<file path="src/rtl/dealer_pkg.sv">
// Shared definitions for the card dealer arbiter: FSM encoding, LFSR constants and
// card-value width helpers.
package dealer_pkg;

  typedef enum logic [1:0] {
    ST_IDLE    = 2'd0,
    ST_SHUFFLE = 2'd1,
    ST_DRAW    = 2'd2,
    ST_GRANT   = 2'd3
  } state_t;

  localparam logic [15:0] LFSR_TAPS    = 16'hB400;
  localparam logic [15:0] DEFAULT_SEED = 16'hD824;
  localparam int          NVAL_DEFAULT = 8;

  // Bits needed to hold card values 0..nval (0 means "no card").
  function automatic int card_w(input int nval);
    return $clog2(nval + 1);
  endfunction

  localparam int CARD_W   = card_w(NVAL_DEFAULT);
  localparam int REMAIN_W = 6;

endpackage

</file>
<file path="src/rtl/card_lfsr.sv">
// Free-running 16-bit Galois LFSR (right shift, tap mask from dealer_pkg); it never
// stalls, so the draw sequence also depends on how long the game sat idle.
module card_lfsr
  import dealer_pkg::*;
#(
  parameter logic [15:0] SEED = DEFAULT_SEED
) (
  input  logic        clk,
  input  logic        rst,
  output logic [15:0] lfsr
);

  always_ff @(posedge clk) begin
    if (rst) begin
      lfsr <= SEED;
    end else begin
      lfsr <= (lfsr >> 1) ^ (lfsr[0] ? LFSR_TAPS : 16'h0000);
    end
  end

endmodule

</file>
<file path="src/rtl/card_dealer_arbiter.sv">
// Round-robin A/B arbiter dealing values from a finite shoe sampled by an LFSR.
// Build macro DEALER_FORCE_EN adds FORCE_VALID/FORCE_CARD to override the draw candidate.
module card_dealer_arbiter
  import dealer_pkg::*;
#(
  parameter int          NVAL      = NVAL_DEFAULT,
  parameter int          COPIES    = 4,
  parameter int          MAX_RETRY = 4,
  parameter logic [15:0] SEED      = DEFAULT_SEED
) (
  input  logic                CLK,
  input  logic                RESET,
  input  logic                REQ_A,
  input  logic                REQ_B,
  input  logic                SHUFFLE,
`ifdef DEALER_FORCE_EN
  input  logic                FORCE_VALID,
  input  logic [CARD_W-1:0]   FORCE_CARD,
`endif
  output logic                GNT_A,
  output logic                GNT_B,
  output logic [CARD_W-1:0]   CARD,
  output logic [REMAIN_W-1:0] REMAIN,
  output logic                BUSY
);

  localparam int IDX_W   = (NVAL > 1) ? $clog2(NVAL) : 1;
  localparam int UCNT_W  = 3;
  localparam int RETRY_W = $clog2(MAX_RETRY + 1);

  localparam logic [UCNT_W-1:0]   COPIES_U   = UCNT_W'(COPIES);
  localparam logic [CARD_W-1:0]   NVAL_C     = CARD_W'(NVAL);
  localparam logic [REMAIN_W-1:0] FULL       = REMAIN_W'(NVAL * COPIES);
  localparam logic [RETRY_W-1:0]  RETRY_LAST = RETRY_W'(MAX_RETRY - 1);

  state_t                state;
  state_t                state_nxt;
  logic [15:0]           lfsr;
  logic                  unused_lfsr_hi;
  logic [UCNT_W-1:0]     used [NVAL];
  logic [NVAL-1:0]       has_left;
  logic [REMAIN_W-1:0]   remain;
  logic [RETRY_W-1:0]    retry;
  logic                  pend;
  logic                  win_vld;
  logic                  win_b;
  logic                  last_b;
  logic                  any_req;
  logic                  pick_b;
  logic [CARD_W-1:0]     lfsr_cand;
  logic [CARD_W-1:0]     cand;
  logic                  cand_in_range;
  logic [IDX_W-1:0]      cand_idx;
  logic                  cand_ok;
  logic [CARD_W-1:0]     scan_val;
  logic                  draw_done;
  logic [CARD_W-1:0]     card_q;
  logic [IDX_W-1:0]      grant_idx;

  // First value at or above 'start' (0-based, wrapping) that the shoe still holds.
  function automatic logic [CARD_W-1:0] scan_up(input logic [NVAL-1:0] left,
                                                input int start);
    logic [CARD_W-1:0] val;
    logic              found;
    val   = CARD_W'(1);
    found = 1'b0;
    for (int k = 0; k < NVAL; k++) begin
      if (!found && left[(start + k) % NVAL]) begin
        found = 1'b1;
        val   = CARD_W'(((start + k) % NVAL) + 1);
      end
    end
    return val;
  endfunction

  card_lfsr #(
    .SEED (SEED)
  ) u_lfsr (
    .clk  (CLK),
    .rst  (RESET),
    .lfsr (lfsr)
  );

  assign unused_lfsr_hi = ^lfsr[15:3];
  assign lfsr_cand      = CARD_W'(lfsr[2:0]) + CARD_W'(1);

`ifdef DEALER_FORCE_EN
  assign cand = FORCE_VALID ? FORCE_CARD : lfsr_cand;
`else
  assign cand = lfsr_cand;
`endif

  always_comb begin
    has_left = '0;
    for (int v = 0; v < NVAL; v++) begin
      has_left[v] = (used[v] < COPIES_U);
    end
  end

  // Out-of-range candidates behave as exhausted and scan from value 1.
  assign cand_in_range = (cand != '0) && (cand <= NVAL_C);
  assign cand_idx      = IDX_W'(cand - CARD_W'(1));
  assign cand_ok       = cand_in_range && has_left[cand_idx];
  assign scan_val      = scan_up(has_left, cand_in_range ? (int'(cand) - 1) : 0);
  assign draw_done     = (state == ST_DRAW) && (cand_ok || (retry == RETRY_LAST));

  assign any_req   = REQ_A | REQ_B;
  assign pick_b    = REQ_B & (~REQ_A | ~last_b);
  assign grant_idx = IDX_W'(card_q - CARD_W'(1));

  // State register
  always_ff @(posedge CLK) begin
    if (RESET) begin
      state <= ST_IDLE;
    end else begin
      state <= state_nxt;
    end
  end

  // Next-state logic
  always_comb begin
    state_nxt = state;
    case (state)
      ST_IDLE: begin
        if (pend || SHUFFLE) begin
          state_nxt = ST_SHUFFLE;
        end else if (any_req) begin
          state_nxt = (remain == '0) ? ST_SHUFFLE : ST_DRAW;
        end
      end
      ST_SHUFFLE: state_nxt = win_vld ? ST_DRAW : ST_IDLE;
      ST_DRAW:    if (draw_done) state_nxt = ST_GRANT;
      ST_GRANT:   state_nxt = ST_IDLE;
      default:    state_nxt = ST_IDLE;
    endcase
  end

  // Outputs
  always_comb begin
    GNT_A  = (state == ST_GRANT) && !win_b;
    GNT_B  = (state == ST_GRANT) && win_b;
    CARD   = (state == ST_GRANT) ? card_q : '0;
    REMAIN = remain;
    BUSY   = (state != ST_IDLE);
  end

  // Winner latch, round-robin pointer and pending shuffle
  always_ff @(posedge CLK) begin
    if (RESET) begin
      win_vld <= 1'b0;
      win_b   <= 1'b0;
      last_b  <= 1'b1;
      pend    <= 1'b0;
    end else begin
      if (state == ST_IDLE && any_req) begin
        win_vld <= 1'b1;
        win_b   <= pick_b;
      end else if (state == ST_GRANT) begin
        win_vld <= 1'b0;
        last_b  <= win_b;
      end
      if (state == ST_SHUFFLE) begin
        pend <= 1'b0;
      end else if (SHUFFLE) begin
        pend <= 1'b1;
      end
    end
  end

  // Retry counter is zero whenever the FSM is outside ST_DRAW
  always_ff @(posedge CLK) begin
    if (RESET || state != ST_DRAW) begin
      retry <= '0;
    end else if (!cand_ok) begin
      retry <= retry + RETRY_W'(1);
    end
  end

  always_ff @(posedge CLK) begin
    if (draw_done) begin
      card_q <= cand_ok ? cand : scan_val;
    end
  end

  // Shoe bookkeeping
  always_ff @(posedge CLK) begin
    if (RESET || state == ST_SHUFFLE) begin
      for (int v = 0; v < NVAL; v++) begin
        used[v] <= '0;
      end
      remain <= FULL;
    end else if (state == ST_GRANT) begin
      used[grant_idx] <= used[grant_idx] + UCNT_W'(1);
      remain          <= remain - REMAIN_W'(1);
    end
  end

endmodule

</file>
<file path="config.mk">
export PLATFORM = asap7
export DESIGN_NAME = card_dealer_arbiter
export DESIGN_NICKNAME = d
export VERILOG_FILES = /design/src/rtl/dealer_pkg.sv /design/src/rtl/card_lfsr.sv /design/src/rtl/card_dealer_arbiter.sv
export SDC_FILE = /design/constraint.sdc
export NUM_CORES = 1
export LEC_CHECK = 0
export ABC_AREA = 0
export BUFFER_PORTS_ARGS = -buffer_cell BUFx2_ASAP7_75t_R
export CAP_MARGIN = 20
export CORE_AREA = 2 2 10.7 14.3
export CORNER = TC
export DETAILED_ROUTE_END_ITERATION = 16
export DIE_AREA = 0 0 12.7 16.3
export PLACE_DENSITY_LB_ADDON = 0.2
export SYNTH_ARGS = -nofsm -noshare
export SYNTH_HDL_FRONTEND = slang
export SYNTH_SLANG_ARGS = --single-unit
</file>
<file path="constraint.sdc">
# times in ps, capacitances in fF
create_clock -name CLK -period 570 [get_ports CLK]
set_input_delay 28.5 -clock CLK [delete_from_list [all_inputs] [get_ports CLK]]
set_output_delay 28.5 -clock CLK [all_outputs]
set_load 3 [all_outputs]
</file>
---- Yosys cells after proc, flatten, opt, wreduce, memory -nomap -nowiden ----
Memories as Yosys holds them, arrays and structs flattened.
Cells that the tools add are included.
storage, ports and cells
  memories ................................ 1
  output and inout port bits .............. 13
  bits in writable memories ............... 24
  logic and storage cells ................. 175
  input bits .............................. 5
  flip-flop bits (word level) ............. 35
cells by class
  reduce and logical (&&, ||, !) cells .... 42
  eq/ne operators ......................... 7
  $lt $le $gt $ge ......................... 18
  bitwise logic cells ..................... 15
  multiplexer cells ....................... 61
  add/sub/neg operators ................... 22
memory list
  name  depth  width  read ports  clocked after memory_dff  wr ports  line                       RTL
  used  8      3      9           0                         8         card_dealer_arbiter.sv:40  logic [UCNT_W-1:0] used [NVAL];
operator list
  cell                     number
  $add A32 B4 Y32 const B  4
  $add A32 B3 Y32 const B  2
  $lt A4 B5 Y1 const B     8
  $mux W4                  10
  $add A32 B2 Y32 const B  1
  $add A4 B2 Y4 const B    8
  $mux W1                  32
  $mux W32                 1
  $bmux W1 S3              9
  $reduce_or A3 Y1         9
  $lt A3 B3 Y1 const B     8
  $mux W16                 1
  $xor A15 B16 Y16         1
  $logic_and A1 B1 Y1      13
  $mux W2                  5
  $and A1 B1 Y1            9
  $logic_not A1 Y1         8
  $pmux W2 S4              1
  $add A3 B1 Y3 const B    2
  $logic_not A6 Y1         1
  $mux W3                  2
  $sub A3 B1 Y3 const B    2
  $sub A6 B1 Y6 const B    1
  $sub A4 B1 Y5 const B    1
  other kinds (16)         26

---- Longest topological paths before layout ----
Gate-level depths: netlist of run 1.
  depth after elaboration ................. 32
  mapped depth ............................ 10
  gate-level depth less buffers ........... 8

---- By module ----
From an unflattened synthesis of run 1, not the netlist that was laid out.
second synthesis, totals
  cells, all modules ...................... 467
  area, all modules ....................... 57.664 um^2
modules (own cells, without submodules)
  module               area each (um^2)  seq. area each (um^2)  instances  cells each
  card_dealer_arbiter  49.907            12.539                 1          414
  card_lfsr            7.757             4.666                  1          53

---- Worst setup path after synthesis of run 1 ----
OpenSTA, ideal clock, no wires.
  path kind ............................... register to register
  start ................................... reg u_lfsr.lfsr[2]
  end ..................................... reg card_q[0]
  data arrival time ....................... 345.6 ps
  cell stages (with the launch flop) ...... 10
  path slack .............................. 217.6 ps
  setup time .............................. 6.8 ps
  data required time ...................... 563.2 ps
  buffers on the path ..................... 1
  period minus slack after synthesis ...... 352.4 ps
  path through ............................ DFFHQNx1 INVx3 BUFx3 AND2x2 AO32x1 AOI211x1 AND5x2 AOI211x1 OR4x1 OA211x2
between the ends
  longest elaborated chain between the ends .. 30
  elaborated cells between the ends (all ways) .. 81
  those cells by class .................... add/sub: 18; order compare: 1; mux: 43; reduce/logical: 19
ends and longest elaborated chain
  item                                                      line                        RTL
  start, declared                                           card_lfsr.sv:10             output logic [15:0] lfsr
  start signal, assigned                                    card_lfsr.sv:17             lfsr <= (lfsr >> 1) ^ (lfsr[0] ? LFSR_TAPS : 16'h0000);
  $add A3 B1 Y4 (*)                                         card_dealer_arbiter.sv:85   assign lfsr_cand = CARD_W'(lfsr[2:0]) + CARD_W'(1);
  branches (longest 29 deep; another with $add A32 B2 Y32)  -
  end signal, assigned                                      card_dealer_arbiter.sv:181  card_q <= cand_ok ? cand : scan_val;
  end, declared                                             card_dealer_arbiter.sv:57   logic [CARD_W-1:0] card_q;
Mark *: on every way between the ends. The select of a mux whose other input is x is not followed.
A chain may end at the register's enable or synchronous reset.

---- Worst setup path after layout of run 1 ----
  start ................................... reg u_lfsr.lfsr[0]
  end ..................................... reg card_q[0]
Same word-level chain as after synthesis.

==> results of run 1 <==
## flip-flops by register name, summed over array words and instances, names as in the netlist, 2 cells and up
register	flops
card_q	4
retry	3
used	24
u_lfsr.lfsr	16
REMAIN	6
state	2
## through the flow
step | std cells | worst slack (ps)
global placement | 500 | 146
global route | 518 | 120
detailed placement | 500 | 142
CTS | 517 | 138
floorplan | 411 | 218
finish | 518 | 133
## area by class of cell
type                       count  area (µm²)
tap                           88        2.57
sequential                    59        17.2
fill                         536        48.1
multi-input combinational    287        29.4
timing repair buffer          22        1.63
inverter                      47        2.10
clock inverter                 3       0.248
clock buffer                  12        1.36
## power by group through the flow
| stage | registers (W) | logic (W) | clock network [W] |
|---|---|---|---|
| 3_5_place_dp | 0.000161 | 0.000131 | 0 |
| 4_1_cts | 0.000156 | 0.000132 | 0.0000920 |
| 3_3_place_gp | 0.000161 | 0.000130 | 0 |
| 2_1_floorplan | 0.000148 | 0.000129 | 0 |
| 6_report | 0.000156 | 0.000132 | 0.0000907 |
| 5_1_grt | 0.000157 | 0.000137 | 0.0000965 |
## logic make-up after synthesis
kind of cell / after synthesis / share of synthesized area, %
compound gates: 109 / 24.3
xor+xnor: 12 / 3.80
buf+inv: 65 / 8.06
flops: 59 / 33.9
simple gates: 166 / 29.9
## cell usage in the layout, fill, tap and decap left out, types with 2 or more instances in the layout
cell type,Yosys,routed
AND2x4,2,2
BUFx4f,0,2
OA21x2,18,18
INVx1,45,45
AO22x1,4,4
OA211x2,10,10
AOI21x1,4,4
OA222x2,3,3
NAND2x1,24,24
AOI211x1,3,3
DFFHQNx1,59,59
AO32x1,5,5
OR4x1,4,4
OAI21x1,6,6
AO21x2,3,3
NOR2x1,24,24
NOR3x1,2,2
OR3x1,13,13
OR2x2,8,8
BUFx4,0,9
AND4x1,2,2
AO221x1,7,7
AO21x1,40,40
XOR2x2,4,4
BUFx3,1,2
AND3x1,37,37
BUFx2,12,20
AND2x2,45,45
INVx3,1,3
XNOR2x2,8,8
## how the worst max path moves through the flow
stage                   start         to  slack, ps  cells past startpoint
6_report       u_lfsr.lfsr[0]  card_q[0]        133                      8
5_1_grt        u_lfsr.lfsr[0]  card_q[0]        120                      8
4_1_cts        u_lfsr.lfsr[0]  card_q[0]        138                      8
3_5_place_dp   u_lfsr.lfsr[0]  card_q[0]        142                      8
3_3_place_gp   u_lfsr.lfsr[0]  card_q[0]        146                      8
2_1_floorplan  u_lfsr.lfsr[2]  card_q[0]        218                      9
## tightest hold or removal path: cells and delay by family
family          cells  cell delay (ps)
simple gates        1               17
buf+inv             1               16
compound gates      1               21
## layer usage
layer | wire length, µm | GRT usage [%] | part of all wire [%]
M2 | 373 | 12.0 | 37
M3 | 523 | 12.7 | 52
M4 | 62 | 1.68 | 6.2
M5 | 38 | 1.84 | 3.8
M6 | 0 | 0 | 0
M7 | 0 | 0 | 0
==> results.py, run 1 <==
metrics = {
    "min_path": {
        "hold_end": "state[1]",
        "worstHoldPathType": "input pin to register",
        "hold_depth": 3,
        "worstHoldStart": "REQ_B",
    },
    "clocking": {
        "htree_num_levels": 3,
        "cts_resized": 0,
        "cts_buffer_depth": 2,
        "clock-sinks": 59,
        "cts_tree": "done",
        "clk_pin_slew_worst_paths_ps": 21,
        "cts_setup_buffers": 0,
        "cts-root-buf": "BUFx4",
        "numCtsBuffers": 9,
        "hold_buffers": 2,
        "clkLatencyLatePin_ps": 62,
    },
    "floorplanning": {
        "core_um2": 103,
        "rows": 44,
        "initial_utilization_pct": 49.4,
        "die_area_um2": 207,
        "io_pins": 18,
        "die_y_um": 16.3,
        "die_w_um": 12.7,
    },
    "synth": {
        "yosysTopAreaCell": "DFFHQNx1",
        "syn_area_um2": 50.7,
        "ys_ff_latch": 59,
        "syn_inst": 411,
        "async_reset_ff_share_pct": 0,
        "synth.distinct_cells": 43,
        "ys_top_cells_by_area": "DFFHQNx1, AND2x2, AO21x1",
        "synthFlopType": "DFFHQNx1",
        "yosysMostFrequentCell": "DFFHQNx1",
        "yosysSeqAreaShare_pct": 33.9,
        "syn_nets": 416,
        "yosysWarnings": 1,
        "synthTopCellsByCount": "DFFHQNx1, AND2x2, INVx1",
        "avgSynthCellArea_um2": 0.123,
        "synth_top_area_share_pct": 33.9,
    },
    "status": {
        "outcome": "complete, no violations",
    },
    "worst_setup_path": {
        "crit_chain": "NOR2x1 -> AND3x1 -> AO221x1 -> AOI211x1 -> AND5x2 -> AOI211x1 -> OR4x1 -> OA211x2",
        "critPathArrivalTime_ps": 493,
        "reg2reg_depth": 8,
        "slowest_delay_ps": 114,
        "reg2reg_to": "card_q[0]",
        "path_max_fanout": 16,
        "crit_path_end_kind": "register",
        "critPathTopFamily": "simple AND/OR/NAND/NOR gates",
        "cp-start-kind": "register",
        "cpMaxStageDelayCell": "DFFHQNx1",
        "cp.required_ps": 626,
        "path_buf_inv": 0,
        "worst-r2r-setup-slack_ps": 133,
        "r2r-start": "u_lfsr.lfsr[0]",
        "worstSetupPathType": "register to register",
        "crit_top_cell": "AOI211x1",
    },
    "timing": {
        "relSlewSlack_pct": 55.6,
        "rsz0062_at_grt": "no",
        "period_minus_slack_ps": 437,
        "finalClockSkew_ps": 4.71,
        "whs_ps": 7.51,
        "final_hold_viol_count": 0,
        "clock.fmax_ghz": 2.29,
        "fin_tns_setup_ps": 0,
        "final_max_slew_viol_count": 0,
        "fin_crit_sh_pct": 76.7,
        "finalSetupViolations": 0,
        "tightest_slew_ps": 142,
    },
    "power_and_ir_drop": {
        "p_per_area_nw_per_um2": 6940,
        "p_leak_nw": 48.9,
        "power.share.switching_pct": 36.1,
        "p_sw_w": 0.000136,
        "power_w": 0.000378,
        "power_frac_comb_pct": 34.9,
        "power_frac_seq_pct": 41.2,
        "p_int_w": 0.000242,
        "power.share.clock_pct": 24.0,
        "ir_drop_v": 0.00226,
    },
    "grt": {
        "track_usage_pct": 5.87,
        "grt_overflow": 0,
        "grt_pass1_vias": 3285,
        "grt_max_degree": 29,
        "grt_pass1_wl_um": 1600,
    },
    "place": {
        "place_area_um2": 52.7,
        "hpwlAfterDp_um": 751,
        "io_buffers": 17,
        "place.gp.congestion": 0.580,
    },
    "layout": {
        "drive_above_1_share_pct": 34.4,
        "syn2layout_area_growth_pct": 7.54,
        "final_area_um2": 54.5,
        "utilization_pct": 53.1,
        "layout.nets": 431,
        "diodes": 0,
    },
    "detailed_routing": {
        "wl_per_cell_um": 1.92,
        "viasPerCell": 6.96,
        "first_iter_violations": 150,
        "vias": 3603,
        "final_antenna_net_count": 0,
        "drt_wl_total_um": 997,
        "firstDrtPassIters": 4,
        "drcViolationCount": 0,
    },
    "run": {
        "cap_violations": 0,
    },
}
Note: power is estimated with default switching activity, not from simulation.
==> inputs of run 2 (changes only) <==
Clock period 570 ps to 430 ps, I/O delays scaled along.
==> run 2 against run 1 <==
  * Register-to-register slack worse by 75 ps
  * Non-clock buffer count up 10
  * Critical endpoint is now card_q[1]
  * Via count fell by 1.6%
==> results.py, run 2 (synthesis results as in run 1) <==
metrics = {
    "floorplanning": {
        "die_area_um2": 207,
        "die_y_um": 16.3,
        "die_w_um": 12.7,
        "core_um2": 103,
        "initial_utilization_pct": 49.4,
        "rows": 44,
        "io_pins": 18,
    },
    "status": {
        "outcome": "complete, no violations",
    },
    "layout": {
        "fillCellCount": 567,
        "drive_above_1_share_pct": 36.1,
        "layout.nets": 441,
        "regMostFlops": "used",
        "syn2layout_area_growth_pct": 10.4,
        "diodes": 0,
        "largest_reg_flops": 24,
        "final_area_um2": 56.0,
        "final_common_cell": "DFFHQNx1",
        "layout_common_cells": "DFFHQNx1, INVx1, AND2x2",
    },
    "grt": {
        "track_usage_pct": 6.09,
        "grt_overflow": 0,
        "grt_pass1_vias": 3415,
        "grt_pass1_wl_um": 1670,
        "grt_max_degree": 29,
    },
    "place": {
        "place.gp.congestion": 0.587,
        "hpwlAfterDp_um": 753,
        "pre_cts_ws_ps": 63.4,
        "place_area_um2": 53.4,
        "io_buffers": 17,
    },
    "run": {
        "cap_violations": 0,
    },
    "timing": {
        "final_hold_viol_count": 0,
        "tightest_slew_ps": 108,
        "relSlewSlack_pct": 66.3,
        "period_minus_slack_ps": 373,
        "fin_crit_sh_pct": 86.7,
        "finalClockSkew_ps": 4.56,
        "rsz0062_at_grt": "no",
        "final_max_slew_viol_count": 0,
        "finalSetupViolations": 0,
        "fin_tns_setup_ps": 0,
        "layout_setup_ws_ps": 57.4,
        "clock.fmax_ghz": 2.68,
    },
    "clocking": {
        "htree_num_levels": 3,
        "cts-root-buf": "BUFx4",
        "clk_pin_slew_worst_paths_ps": 26,
        "numCtsBuffers": 9,
        "cts_setup_buffers": 0,
        "clkLatencyLatePin_ps": 64,
        "clock-sinks": 59,
        "cts_buffer_depth": 2,
        "cts_tree": "done",
    },
    "detailed_routing": {
        "vias": 3547,
        "drt_wl_total_um": 1020,
        "final_antenna_net_count": 0,
        "drcViolationCount": 0,
        "first_iter_violations": 142,
        "viasPerCell": 6.71,
        "wl_per_cell_um": 1.92,
        "firstDrtPassIters": 4,
    },
    "worst_setup_path": {
        "cp-start-kind": "register",
        "critPathArrivalTime_ps": 431,
        "cp.required_ps": 488,
        "path_max_fanout": 20,
        "crit_path_end_kind": "register",
        "worstSetupPathType": "register to register",
    },
    "power_and_ir_drop": {
        "ir_drop_v": 0.00305,
        "p_per_area_nw_per_um2": 9540,
        "p_leak_nw": 50.8,
    },
    "min_path": {
        "worstHoldPathType": "input pin to register",
    },
}
run 2: path summary, 6_finish.rpt:
check                                       to  slack (ps)            from  depth (start not counted)
worst min-delay path            u_lfsr.lfsr[8]           6           RESET                          3
worst max register to register       card_q[1]          57  u_lfsr.lfsr[0]                         10
worst max-delay path                 card_q[1]          57  u_lfsr.lfsr[0]                         10
worst min register to register  u_lfsr.lfsr[4]          44  u_lfsr.lfsr[5]                          1
run 2: layout make-up:
| type | count | area [µm²] | share of cell area, % |
|---|---|---|---|
| Clock buffer | 10 | 1.36 | 2.42 |
| Timing Repair Buffer | 32 | 2.48 | 4.43 |
| Clock inverter | 6 | 0.875 | 1.56 |
| Multi-Input combinational cell | 287 | 29.4 | 52.5 |
| Tap cell | 88 | 2.57 | 4.58 |
| Sequential cell | 59 | 17.2 | 30.7 |
| Inverter | 47 | 2.10 | 3.75 |
run 2: power breakdown:
part | total, W | switching [W] | leakage [nW] | internal [W]
sequential | 0.000196 | 0.0000142 | 13.1 | 0.000182
combinational | 0.000191 | 0.000107 | 35.1 | 0.0000842
clock | 0.000147 | 0.0000766 | 2.63 | 0.0000702
total | 0.000534 | 0.000198 | 50.8 | 0.000336
run 2: repair_timing:
item	4_1_cts	5_1_grt
resized for setup	0	0
endpoints found under the hold margin	11	0
hold buffers	5	0
run 2: critical path, stage by stage (launching register included):
cell and delay (ps):
DFFHQNx1 58, BUFx3 41, INVx2 24, AO21x1 32, AO221x1 34, AOI211x1 29
BUFx3 31, NOR2x1 16, OR3x1 32, OA211x2 35, AO221x1 31
run 2: stage by stage:
stage	hold slack (ps)	instances	utilization [%]	total power [W]
2_1_floorplan	32.4	411	-	0.000367
3_5_place_dp	46.4	508	52.0	0.000394
5_1_grt	5.34	529	54.5	0.000551
3_3_place_gp	46.0	508	52.0	0.000394
4_1_cts	4.24	529	54.5	0.000537
6_report	6.46	529	54.5	0.000534
run 2: routing by layer:
| metal | track usage (%) | vias to the layer above | routed length, µm |
|---|---|---|---|
| M1 | - | 1463 | - |
| M2 | 12.8 | 1904 | 396 |
| M3 | 12.9 | 151 | 526 |
| M4 | 1.57 | 29 | 56 |
| M5 | 2.06 | 0 | 38 |
| M6 | 0 | 0 | 0 |
| M7 | 0 | - | 0 |
==> inputs of run 3 (changes only) <==
==> constraint.sdc (replaced) <==
# times in ps, capacitances in fF
create_clock -name CLK -period 430 [get_ports CLK]
set_input_delay 86 -clock CLK [delete_from_list [all_inputs] [get_ports CLK]]
set_output_delay 86 -clock CLK [all_outputs]
set_load 3 [all_outputs]
==> run 3 against run 2 <==
  * Clock-buffer cell count unchanged
  * Largest cell class unchanged
  * Flip-flop and latch count unchanged
  * Critical path depth unchanged
  * Clock power barely moved
  * Core utilization shrank 0.44 points
  * First-iteration DRC count fell by 34%
==> results.py, run 3 (synthesis results as in run 1) <==
metrics = {
    "detailed_routing": {
        "final_antenna_net_count": 0,
        "viasPerCell": 6.94,
        "drcViolationCount": 0,
        "drt_wl_total_um": 1020,
        "wl_per_cell_um": 1.94,
        "firstDrtPassIters": 4,
        "vias": 3630,
        "first_iter_violations": 94,
    },
    "layout": {
        "syn2layout_area_growth_pct": 9.55,
        "largest_reg_flops": 24,
        "layout_common_cells": "DFFHQNx1, INVx1, AND2x2",
        "drive_above_1_share_pct": 35.2,
        "fillCellCount": 545,
        "final_common_cell": "DFFHQNx1",
        "layout.nets": 435,
        "diodes": 0,
        "final_cells": 523,
        "regMostFlops": "used",
        "utilization_pct": 54.1,
    },
    "timing": {
        "finalSetupViolations": 0,
        "fin_tns_setup_ps": 0,
        "period_minus_slack_ps": 376,
        "finalClockSkew_ps": 4.50,
        "final_max_slew_viol_count": 0,
        "relSlewSlack_pct": 67.0,
        "rsz0062_at_grt": "no",
        "layout_setup_ws_ps": 54.5,
        "clock.fmax_ghz": 2.66,
        "final_hold_viol_count": 0,
        "fin_crit_sh_pct": 87.3,
        "tightest_slew_ps": 106,
    },
    "floorplanning": {
        "die_area_um2": 207,
        "die_w_um": 12.7,
        "core_um2": 103,
        "initial_utilization_pct": 49.4,
        "die_y_um": 16.3,
        "rows": 44,
        "io_pins": 18,
    },
    "place": {
        "hpwlAfterDp_um": 762,
        "pre_cts_ws_ps": 61.4,
        "place.gp.congestion": 0.582,
        "placedCellCount": 507,
        "io_buffers": 17,
    },
    "min_path": {
        "worstHoldPathType": "register to register",
    },
    "run": {
        "cap_violations": 0,
    },
    "power_and_ir_drop": {
        "p_leak_nw": 50.2,
        "ir_drop_v": 0.00371,
        "p_per_area_nw_per_um2": 9580,
    },
    "clocking": {
        "htree_num_levels": 3,
        "cts_buffer_depth": 2,
        "cts_resized": 0,
        "clkLatencyLatePin_ps": 64,
        "numCtsBuffers": 9,
        "clock-sinks": 59,
        "cts_setup_buffers": 0,
        "hold_buffers": 0,
        "cts_tree": "done",
        "cts-root-buf": "BUFx4",
        "clk_pin_slew_worst_paths_ps": 25,
    },
    "worst_setup_path": {
        "path_max_fanout": 20,
        "cp-start-kind": "register",
        "cp.required_ps": 482,
        "crit_path_end_kind": "register",
        "worstSetupPathType": "register to register",
        "critPathArrivalTime_ps": 428,
    },
    "grt": {
        "grt_max_degree": 29,
        "grt_pass1_vias": 3391,
        "grt_pass1_wl_um": 1630,
        "track_usage_pct": 6.02,
        "grt_overflow": 0,
    },
    "status": {
        "outcome": "complete, no violations",
    },
}
-- run 3: path summary, 6_finish.rpt --
kind             startpoint        endpoint  slack [ps]  depth (start not counted)
max          u_lfsr.lfsr[0]       card_q[2]          54                         10
min          u_lfsr.lfsr[6]  u_lfsr.lfsr[5]          42                          1
max reg2reg  u_lfsr.lfsr[0]       card_q[2]          54                         10
min reg2reg  u_lfsr.lfsr[6]  u_lfsr.lfsr[5]          42                          1
-- run 3: through the flow --
| step | hold WS [ps] | instance area (µm²) | total power, W |
|---|---|---|---|
| after detailed placement | 46.5 | 53.3 | 0.000393 |
| after CTS | 42.1 | 55.5 | 0.000534 |
| final | 41.9 | 55.5 | 0.000532 |
| after floorplan | 45.7 | 50.7 | 0.000367 |
| after global placement | 45.8 | 53.3 | 0.000392 |
| after global routing | 42.5 | 55.5 | 0.000551 |
-- run 3: report_power, final --
part | total [W] | switching (W) | internal [W] | leakage, nW
Combinational | 0.000190 | 0.000107 | 0.0000833 | 34.5
Clock | 0.000146 | 0.0000756 | 0.0000702 | 2.63
Sequential | 0.000196 | 0.0000141 | 0.000182 | 13.1
-- run 3: final cells by class --
type | count | area, µm² | area share (%)
clock buffer | 10 | 1.36 | 2.44
clock inverter | 6 | 0.875 | 1.58
inverter | 47 | 2.10 | 3.78
multi-input combinational | 287 | 29.4 | 52.9
sequential | 59 | 17.2 | 31.0
tap | 88 | 2.57 | 4.62
timing repair buffer | 26 | 2.03 | 3.65
-- run 3: metal layers --
| layer | track usage (%) | up-vias | routed length, µm |
|---|---|---|---|
| M1 | - | 1451 | - |
| M7 | 0 | - | 0 |
| M2 | 12.3 | 1984 | 382 |
| M4 | 1.70 | 36 | 63 |
| M3 | 12.7 | 159 | 525 |
| M6 | 0 | 0 | 0 |
| M5 | 2.33 | 0 | 45 |
-- run 3: worst max-delay path, stage by stage, from the launching register on --
cell and delay (ps):
DFFHQNx1 58, BUFx3 41, NOR2x1 35, AND3x1 27, AO221x1 32, AOI211x1 30, BUFx3 31, AND3x1 32
AO22x1 29, OR4x1 20, OA31x2 28
